### src/rtl/redirect_sched.sv
// PC-redirect / pipeline-flush scheduler for the 5-stage CPU.
// All outputs are registered; the exec round-trip lives in FLUSH/EXEC_WAIT.
module redirect_sched #(
  parameter int FLUSH_CYCLES = 3,
  parameter int PC_W         = 16
) (
  input  logic            clk,
  input  logic            rst,
  input  logic            redirect_req,
  input  logic [PC_W-1:0] redirect_target,
  input  logic            exec_req,
  input  logic [PC_W-1:0] exec_target,
  input  logic [PC_W-1:0] exec_ret_pc,
  input  logic            slot_retire,
  input  logic            lduse_hazard,
  output logic            pc_load,
  output logic [PC_W-1:0] pc_next,
  output logic            flush_ifid,
  output logic            flush_idex,
  output logic            stall_pc,
  output logic            stall_ifid,
  output logic            nop_exe,
  output logic            in_exec,
  output logic            exec_err
);

  typedef enum logic [1:0] {RUN = 2'd0, FLUSH = 2'd1, EXEC_WAIT = 2'd2} state_t;

  localparam logic [2:0] CNT_INIT = 3'(FLUSH_CYCLES - 1);

  state_t          state_reg, state_next;
  logic [2:0]      cnt_reg, cnt_next;
  logic            ret_flag_reg, ret_flag_next;   // 1: return to EXEC_WAIT
  logic [PC_W-1:0] ret_pc_reg, ret_pc_next;

  logic            pc_load_reg, pc_load_next;
  logic [PC_W-1:0] pc_next_reg, pc_next_next;
  logic            flush_reg, flush_next;
  logic            stall_reg, stall_next;
  logic            nop_exe_reg, nop_exe_next;
  logic            in_exec_reg, in_exec_next;
  logic            exec_err_reg, exec_err_next;

  // Event decode shared by next-state and output logic
  logic            in_run, in_wait;
  logic            take_branch, take_exec, take_return, do_redirect, do_stall;
  logic [PC_W-1:0] redirect_addr;

  always_comb begin
    in_run        = (state_reg == RUN);
    in_wait       = (state_reg == EXEC_WAIT);
    take_branch   = redirect_req & (in_run | (in_wait & slot_retire));
    take_exec     = in_run & exec_req & ~redirect_req;
    take_return   = in_wait & slot_retire & ~redirect_req;
    do_redirect   = take_branch | take_exec | take_return;
    do_stall      = (in_run | in_wait) & lduse_hazard & ~do_redirect;
    redirect_addr = redirect_target;
    if (take_exec) begin
      redirect_addr = exec_target;
    end else if (take_return) begin
      redirect_addr = ret_pc_reg;
    end
  end

  always_ff @(posedge clk or posedge rst) begin
    if (rst) begin
      state_reg    <= RUN;
      cnt_reg      <= 3'd0;
      ret_flag_reg <= 1'b0;
      ret_pc_reg   <= '0;
      pc_load_reg  <= 1'b0;
      pc_next_reg  <= '0;
      flush_reg    <= 1'b0;
      stall_reg    <= 1'b0;
      nop_exe_reg  <= 1'b0;
      in_exec_reg  <= 1'b0;
      exec_err_reg <= 1'b0;
    end else begin
      state_reg    <= state_next;
      cnt_reg      <= cnt_next;
      ret_flag_reg <= ret_flag_next;
      ret_pc_reg   <= ret_pc_next;
      pc_load_reg  <= pc_load_next;
      pc_next_reg  <= pc_next_next;
      flush_reg    <= flush_next;
      stall_reg    <= stall_next;
      nop_exe_reg  <= nop_exe_next;
      in_exec_reg  <= in_exec_next;
      exec_err_reg <= exec_err_next;
    end
  end

  always_comb begin
    state_next    = state_reg;
    cnt_next      = cnt_reg;
    ret_flag_next = ret_flag_reg;
    ret_pc_next   = ret_pc_reg;
    case (state_reg)
      RUN, EXEC_WAIT: begin
        if (do_redirect) begin
          state_next    = FLUSH;
          cnt_next      = CNT_INIT;
          ret_flag_next = take_exec;
        end
        if (take_exec) begin
          ret_pc_next = exec_ret_pc;
        end
      end
      FLUSH: begin
        // Wrong-path requests are ignored for the whole flush window
        if (cnt_reg == 3'd0) begin
          state_next = ret_flag_reg ? EXEC_WAIT : RUN;
        end else begin
          cnt_next = cnt_reg - 3'd1;
        end
      end
      default: begin
        state_next = RUN;
        cnt_next   = 3'd0;
      end
    endcase
  end

  always_comb begin
    pc_load_next  = do_redirect;
    pc_next_next  = do_redirect ? redirect_addr : pc_next_reg;
    flush_next    = do_redirect | ((state_reg == FLUSH) & (cnt_reg != 3'd0));
    stall_next    = do_stall;
    nop_exe_next  = flush_next | do_stall;
    exec_err_next = in_wait & exec_req;
    in_exec_next  = in_exec_reg;
    if (take_exec) begin
      in_exec_next = 1'b1;
    end else if (in_wait & slot_retire) begin
      in_exec_next = 1'b0;
    end
  end

  assign pc_load    = pc_load_reg;
  assign pc_next    = pc_next_reg;
  assign flush_ifid = flush_reg;
  assign flush_idex = flush_reg;
  assign stall_pc   = stall_reg;
  assign stall_ifid = stall_reg;
  assign nop_exe    = nop_exe_reg;
  assign in_exec    = in_exec_reg;
  assign exec_err   = exec_err_reg;

endmodule
### config.mk
export PLATFORM = ihp-sg13g2
export DESIGN_NAME = redirect_sched
export DESIGN_NICKNAME = d
export VERILOG_FILES = /design/src/rtl/redirect_sched.sv
export SDC_FILE = /design/constraint.sdc
export NUM_CORES = 1
export LEC_CHECK = 0
export BUFFER_PORTS_ARGS = -buffer_cell sg13g2_buf_2
export CAP_MARGIN = 0
export CORE_ASPECT_RATIO = 1.4
export CORE_MARGIN = 22
export CORE_UTILIZATION = 48
export DETAILED_ROUTE_END_ITERATION = 8
export PLACE_DENSITY = 0.78
export SLEW_MARGIN = 20
export SYNTH_ARGS = -nofsm -noshare
export SYNTH_HDL_FRONTEND = slang
export SYNTH_SLANG_ARGS = --single-unit
### constraint.sdc
create_clock -name clk -period 1.2 [get_ports clk]
set_input_delay 0.24 -clock clk [delete_from_list [all_inputs] [get_ports clk]]
set_output_delay 0.24 -clock clk [all_outputs]
set_load 0.01 [all_outputs]
# Yosys cells after proc, flatten, opt, wreduce, memory -nomap -nowiden
# Cells that the tools add are included.
# word_totals
memories,0
rom_bits,0
output_inout_bits,24
latch_bits,0
input_bits,54
ramBits,0
word_cells,54
reg_bits,44
# op_classes
mul,0
eq_ne,5
n_reduce_logical,9
muxes,11
n_div,0
shift,0
magnitude_cmp,0
addsub,1
bitwise_logic,17
# op_table
op,count
$mux 16,2
$and 1x1->1,9
$reduce_and 2->1,4
$mux 2,3
$mux 3,2
$ne 2x2->1 const B,3
$or 1x1->1,6
$pmux 3 s2,1
$pmux 2 s2,1
$logic_not 3->1,1
$reduce_bool 3->1,1
$sub 3x1->3 const B,1
$eq 2x1->1 const B,1
$eq 2x2->1 const B,1
$logic_not 2->1,1
$mux 1,2
$not 1->1,2
$reduce_bool 2->1,1
$reduce_or 2->1,1

# Logic depth before layout (Yosys ltp)
# Gate-level depths: netlist (run 1).
# depth
ltp_word,9
depth_mapped,7
ltp_nobuf,4

# Worst setup path after synthesis (run 1)
# Ideal clock, no wire load.
# synth_timing
path_kind,flip-flop to flip-flop
startpoint,register state_reg[1]
endpoint,"register pc_next_reg[0], in the netlist pc_next[0]"
required_time_ns,1.073
period_less_slack_ns,1.034
path_buffers,2
stages_incl_launch_ff,7
setup_ns,0.127
arrival_ns,0.907
slack_ns,0.166
cell_sequence,dfrbpq_1 buf_2 nand3b_1 nor2_2 buf_8 mux2_1 o21ai_1
# synth_via
elab_chain_cells,6
elab_cells_between_ends,12
cone_classes,1 x eq/ne; 2 x mux; 8 x bitwise; 1 x reduce/logical
# synth_lines
element,line_no,source
"start, declared",31,"state_t state_reg, state_next;"
"start signal, assigned",79,state_reg <= state_next;
$eq 2x2->1,51,in_wait = (state_reg == EXEC_WAIT);
$and 1x1->1,"52, 54",
$or 1x1->1,52,take_branch = redirect_req & (in_run | (in_wait & slot_retire));
$and 1x1->1,52,
$or 1x1->1 (2 in series),55,do_redirect = take_branch | take_exec | take_return;
"end signal, assigned",84,pc_next_reg <= pc_next_next;
"end, declared",37,"logic [PC_W-1:0] pc_next_reg, pc_next_next;"
# Parallel ways exist; a longest one is shown, timed or not.
# A chain may end at the register's enable or synchronous reset.

# Worst setup path in the final report (run 1)
# layout_timing
startpoint,register state_reg[0]
endpoint,"register pc_next_reg[14], in the netlist pc_next[14]"
# Same word-level chain as after synthesis.

==> results of run 1 <==
-- metrics by stage --
stage	area [sq um]	instances	utilization, %	setup slack (ps)
finish	5405	395	61.51	68.25
global route	5405	395	61.51	2.527
CTS	5371	392	61.12	22.79
detailed placement	5218	379	59.38	-32.71
global placement	5211	378	59.30	54.31
floorplan	4329	281	-	166.0
-- path summary, 6_finish.rpt --
check | start | to | slack (ps) | depth (start not counted)
worst max register to register | state_reg[0] | pc_next[14] | 70 | 5
worst min register to register | pc_next[5] | pc_next[5] | 300 | 2
worst min-delay path | exec_ret_pc[9] | ret_pc_reg[9] | 170 | 3
max in group asynchronous | rst | stall_ifid | 570 | 4
worst max-delay path | state_reg[0] | pc_next[14] | 70 | 5
min in group asynchronous | rst | ret_pc_reg[15] | 240 | 2
-- what timing repair did --
item | in CTS | in global routing
resized for setup | 0 | 6
setup endpoints to repair | 0 | 15
setup buffers | 0 | 3
-- cell usage in the layout (no fill, tap or decap), types with 2 or more instances in the layout --
| cell type | Yosys | final |
|---|---|---|
| a21o_1 | 3 | 3 |
| a221oi_1 | 17 | 17 |
| a22oi_1 | 15 | 15 |
| buf_1 | 18 | 33 |
| buf_2 | 4 | 88 |
| buf_4 | 0 | 9 |
| buf_8 | 1 | 3 |
| dfrbpq_1 | 44 | 44 |
| inv_1 | 40 | 42 |
| inv_2 | 0 | 2 |
| mux2_1 | 16 | 16 |
| nand2_1 | 65 | 65 |
| nand2b_1 | 3 | 3 |
| nand3_1 | 3 | 3 |
| nor2_1 | 3 | 3 |
| o21ai_1 | 38 | 38 |
-- power by group --
| group | total, mW | switching, mW | internal (mW) |
|---|---|---|---|
| registers | 3.08 | 0.176 | 2.90 |
| logic | 1.85 | 1.06 | 0.794 |
| clock network | 0.596 | 0.310 | 0.285 |
| total | 5.53 | 1.55 | 3.98 |
-- per-layer routing --
layer	global-route usage, %	routed length (um)
Metal5	0	0
Metal4	0.09938	424
Metal3	9.238	3729
Metal2	20.65	5694
-- cells by family (layout without fill, tap and decap cells) --
kind of cell | count (synthesis) | count (layout) | share of synthesized area (%)
multiplexers | 16 | 16 | 6.709
buffers and inverters | 63 | 177 | 9.435
AO/OA/AOI/OAI | 75 | 75 | 18.86
AND/OR/NAND/NOR | 83 | 83 | 15.18
flip-flops | 44 | 44 | 49.82
-- final cells by class --
type,instances,area share (%)
Clock buffer,9,2.417
Clock inverter,4,0.4028
Inverter,40,4.095
Multi-Input combinational cell,174,32.70
Sequential cell,44,39.88
Timing Repair Buffer,124,20.51
-- worst min-delay path, delay by kind of cell --
kind	cells	cell delay [ps]
compound gates	1	40
simple gates	1	30
buf+inv	1	60
==> results.toml, run 1 <==
[outcome]
outcome = "completed"

[yosys]
yosysSeqAreaShare_pct = 49.82
synth_commonest_cells = "nand2_1 (65), dfrbpq_1 (44), inv_1 (40)"
synth.distinct_cells = 24
yosys_register_bits = 44
yosysMostFrequentCell = "nand2_1"
synthTopCellsByArea = "dfrbpq_1 (50%), nand2_1 (11%), o21ai_1 (8.0%)"
syn_nets = 335
syn_inst = 281
synth_top_area_share_pct = 49.82
netlist_area_sq_um = 4327
synth_top_area_cell = "dfrbpq_1"
yosys_warnings = 1
syn_area_per_cell_sq_um = 15.40
ys.flop_type = "dfrbpq_1"

[timing]
rsz0062_at_grt = "no"
max_freq_mhz = 883.6
fin_crit_sh_pct = 94.31
worstMarginPinSlew_ps = 250.5
hold_ws_ps = 174.2
clock-skew-final_ps = 5.045
maxSlewHeadroom_pct = 90.01
setup_viol = 0
period_minus_slack_ps = 1132
fin_setup_tns_ps = 0
slew_viol_final = 0
finalHoldViolCount = 0
drv_fanout = 0

[global_routing]
grt_overflow_total = 0
grt_usage_pct = 7.082
antenna_found_initial = 0
grt_max_degree = 9
grt_pass1_wl_um = 15070
grt_pass1_vias = 2274

[finish]
regArea_sq_um = 2156
layout.nets = 447
fill_cells = 482
multi_input_area_sq_um = 1767
antenna_cells = 0
area_growth_pct = 24.91
drive_above_1_share_pct = 26.84

[cts]
cts-root-buf = "buf_4"
cts-buffers-inserted = 9
cts_tree = "built"
clk_pin_slew_ps = 40
clockBufferDepth = 2
ctsHtreeMaxLevel = 3
insertion_delay_ps = 220
clkSinkCount = 44
cts_hold_buf = 0

[placed_design]
port_buffers = 77
gp_congestion = 0.5289
place_hpwl_um = 7968

[setup_path]
crit_family = "simple AND/OR/NAND/NOR gates"
startpoint_type = "register"
worst_ep_required_time_ps = 1280
crit_chain = "nand3b_1, nor2_2, buf_8, mux2_1, o21ai_1"
crit_path_end_kind = "register"
path_max_fanout = 8
crit_slowest_cell = "nor2_2"
max_stage_delay_ps = 210
worst-path-buf-inv = 1
critPathArrivalTime_ps = 1220
path_class = "reg -> reg"

[detailed_routing]
ant_nets = 0
route.detailed.drc = 0
vias = 2239
via_per_inst = 5.668
first_pass_iters = 4
finalWirelength_um = 9847
drt-initial-drc-count = 165
wl_per_cell_um = 24.93

[floorplanning]
rows = 29
taps = 0
dieArea_sq_um = 19430
die_width_um = 124.2
core_area_sq_um = 8787
initial_core_util_pct = 49.25
num_io_pins = 78
dieHeight_um = 156.3

[power_and_ir_drop]
power_density_nw_per_um2 = 1022
peakVddDrop_mv = 11.94
p_leak_nw = 240.8
p_total_mw = 5.526

[job]
cap_violations = 0

[min_path]
min_path_type = "in -> reg"
(Power assumes the default switching activity.)
==> inputs of run 2 (changes only) <==
--- a/config.mk
+++ b/config.mk
@@ -7,11 +7,12 @@
 export LEC_CHECK = 0
 export BUFFER_PORTS_ARGS = -buffer_cell sg13g2_buf_2
 export CAP_MARGIN = 0
+export CELL_PAD_IN_SITES_DETAIL_PLACEMENT = 0
+export CELL_PAD_IN_SITES_GLOBAL_PLACEMENT = 1
 export CORE_ASPECT_RATIO = 1.4
-export CORE_MARGIN = 22
-export CORE_UTILIZATION = 48
+export CORE_UTILIZATION = 36
 export DETAILED_ROUTE_END_ITERATION = 8
-export PLACE_DENSITY = 0.78
+export PLACE_DENSITY_LB_ADDON = 0.1
 export SLEW_MARGIN = 20
 export SYNTH_ARGS = -nofsm -noshare
 export SYNTH_HDL_FRONTEND = slang
==> run 2 against run 1 <==
Compared with the run above: sequential share of layout area about the same; clock skew increased by 1.7 ps; critical path depth unchanged; critical endpoint unchanged; die area increased by 8.3%.
==> results.toml, run 2 (same netlist as run 1, synthesis figures left out) <==
[finish]
layout_common_cells = "buf_2 (83), nand2_1 (65), inv_1 (43), dfrbpq_1 (42), o21ai_1 (38)"
area_growth_pct = 25.03
final_common_cell = "buf_2"
drive_above_1_share_pct = 26.79
layout.nets = 444
fin_util_pct = 47.06
fin_area_sq_um = 5411
antenna_cells = 0
final_cells = 392

[detailed_routing]
drt-initial-drc-count = 120
metal2_length_um = 5461
wl_metal3_um = 4113
wl_per_cell_um = 24.52
ant_nets = 0
via_per_inst = 5.559
finalWirelength_um = 9612
first_pass_iters = 4
route.detailed.drc = 0
vias = 2179
dr_wl_metal4_um = 37

[timing]
fin_setup_tns_ps = 0
setup_viol = 0
max_freq_mhz = 946.0
worstMarginPinSlew_ps = 220.7
fin_crit_sh_pct = 88.09
setup_ws_ps = 143.0
hold_ws_ps = 163.4
maxSlewHeadroom_pct = 91.20
slew_viol_final = 0
rsz0062_at_grt = "no"
finalHoldViolCount = 0
period_minus_slack_ps = 1057
drv_fanout = 0
clock-skew-final_ps = 6.766

[setup_path]
max_stage_delay_ps = 240
crit_slowest_cell = "dfrbpq_2"
rrSetupSlack_ps = 140
r2r-end = "pc_next[14]"
critPathArrivalTime_ps = 1160
critPathLaunch = "state_reg[1]"
startpoint_type = "register"
reg2reg_from = "state_reg[1]"
r2r_cells = 5
path_class = "reg -> reg"
worst_ep_required_time_ps = 1300
crit_path_end_kind = "register"
crit_chain = "nand3b_1, nor2_2, buf_4, mux2_1, o21ai_1"
crit_end = "pc_next[14]"
path_max_fanout = 8

[cts]
cts_resized = 0
cts_tree = "built"
ctsHtreeMaxLevel = 3
cts_setup_buffers = 0
clk_pin_slew_ps = 50
cts-root-buf = "buf_4"
clockBufferDepth = 2
cts_hold_buf = 0
insertion_delay_ps = 230
clkSinkCount = 44
cts-buffers-inserted = 9

[placed_design]
port_buffers = 77
gp_congestion = 0.5149
place_hpwl_um = 7751
place_inst = 379
dpl_worst_slack_ps = 59.27
place_area_sq_um = 5249

[global_routing]
grt_overflow_total = 0
grt_pass1_wl_um = 14660
grt_max_degree = 9
grt_pass1_vias = 2353
antenna_found_initial = 0
grt_usage_pct = 6.479

[floorplanning]
rows = 33
dieHeight_um = 164.7
die_width_um = 127.7
taps = 0
dieArea_sq_um = 21030
core_area_sq_um = 11500
num_io_pins = 78
initial_core_util_pct = 37.64

[min_path]
min_path_type = "in -> reg"

[power_and_ir_drop]
p_total_mw = 5.503
power_density_nw_per_um2 = 1017
peakVddDrop_mv = 18.19
p_leak_nw = 399.7

[job]
cap_violations = 0

[outcome]
outcome = "completed"
-- run 2: cell types whose count changed in the layout (fill, tap and decap cells not counted), sizes merged --
| cell | previous run | this run |
|---|---|---|
| buf | 133 | 130 |
-- run 2: worst min-delay path by stage --
| stage | startpoint | to | slack, ps | cells past startpoint |
|---|---|---|---|---|
| finish | exec_ret_pc[6] | ret_pc_reg[6] | 160 | 3 |
| global route | exec_ret_pc[15] | ret_pc_reg[15] | 150 | 3 |
| CTS | exec_ret_pc[0] | ret_pc_reg[0] | 150 | 3 |
| detailed placement | cnt_reg[2] | cnt_reg[2] | 290 | 2 |
| global placement | cnt_reg[2] | cnt_reg[2] | 290 | 2 |
| floorplan | ret_flag_reg | state_reg[1] | 270 | 2 |
-- run 2: critical path, delay by kind of cell (launching register included) --
kind	cells	cell delay, ps
AO/OA/AOI/OAI	1	90
buffers and inverters	1	160
flip-flops	1	240
multiplexers	1	180
AND/OR/NAND/NOR	2	260
-- run 2: cell type report --
cell class	count	area (sq um)
sequential	44	2159
timing repair buffer	121	1116
inverter	40	219.5
fill	741	6086
clock inverter	4	21.77
multi-input combinational	174	1764
clock buffer	9	130.6
-- run 2: power breakdown --
part / switching, mW / internal, mW
logic: 0.986 / 0.786
registers: 0.209 / 2.91
clock network: 0.329 / 0.286
total: 1.52 / 3.98
-- run 2: routing by layer --
layer	GRT usage (%)	part of all wire, %	vias up
Metal5	0	0	-
Metal1	-	-	1197
Metal2	16.87	57	971
Metal4	0	0.38	0
Metal3	9.834	43	11
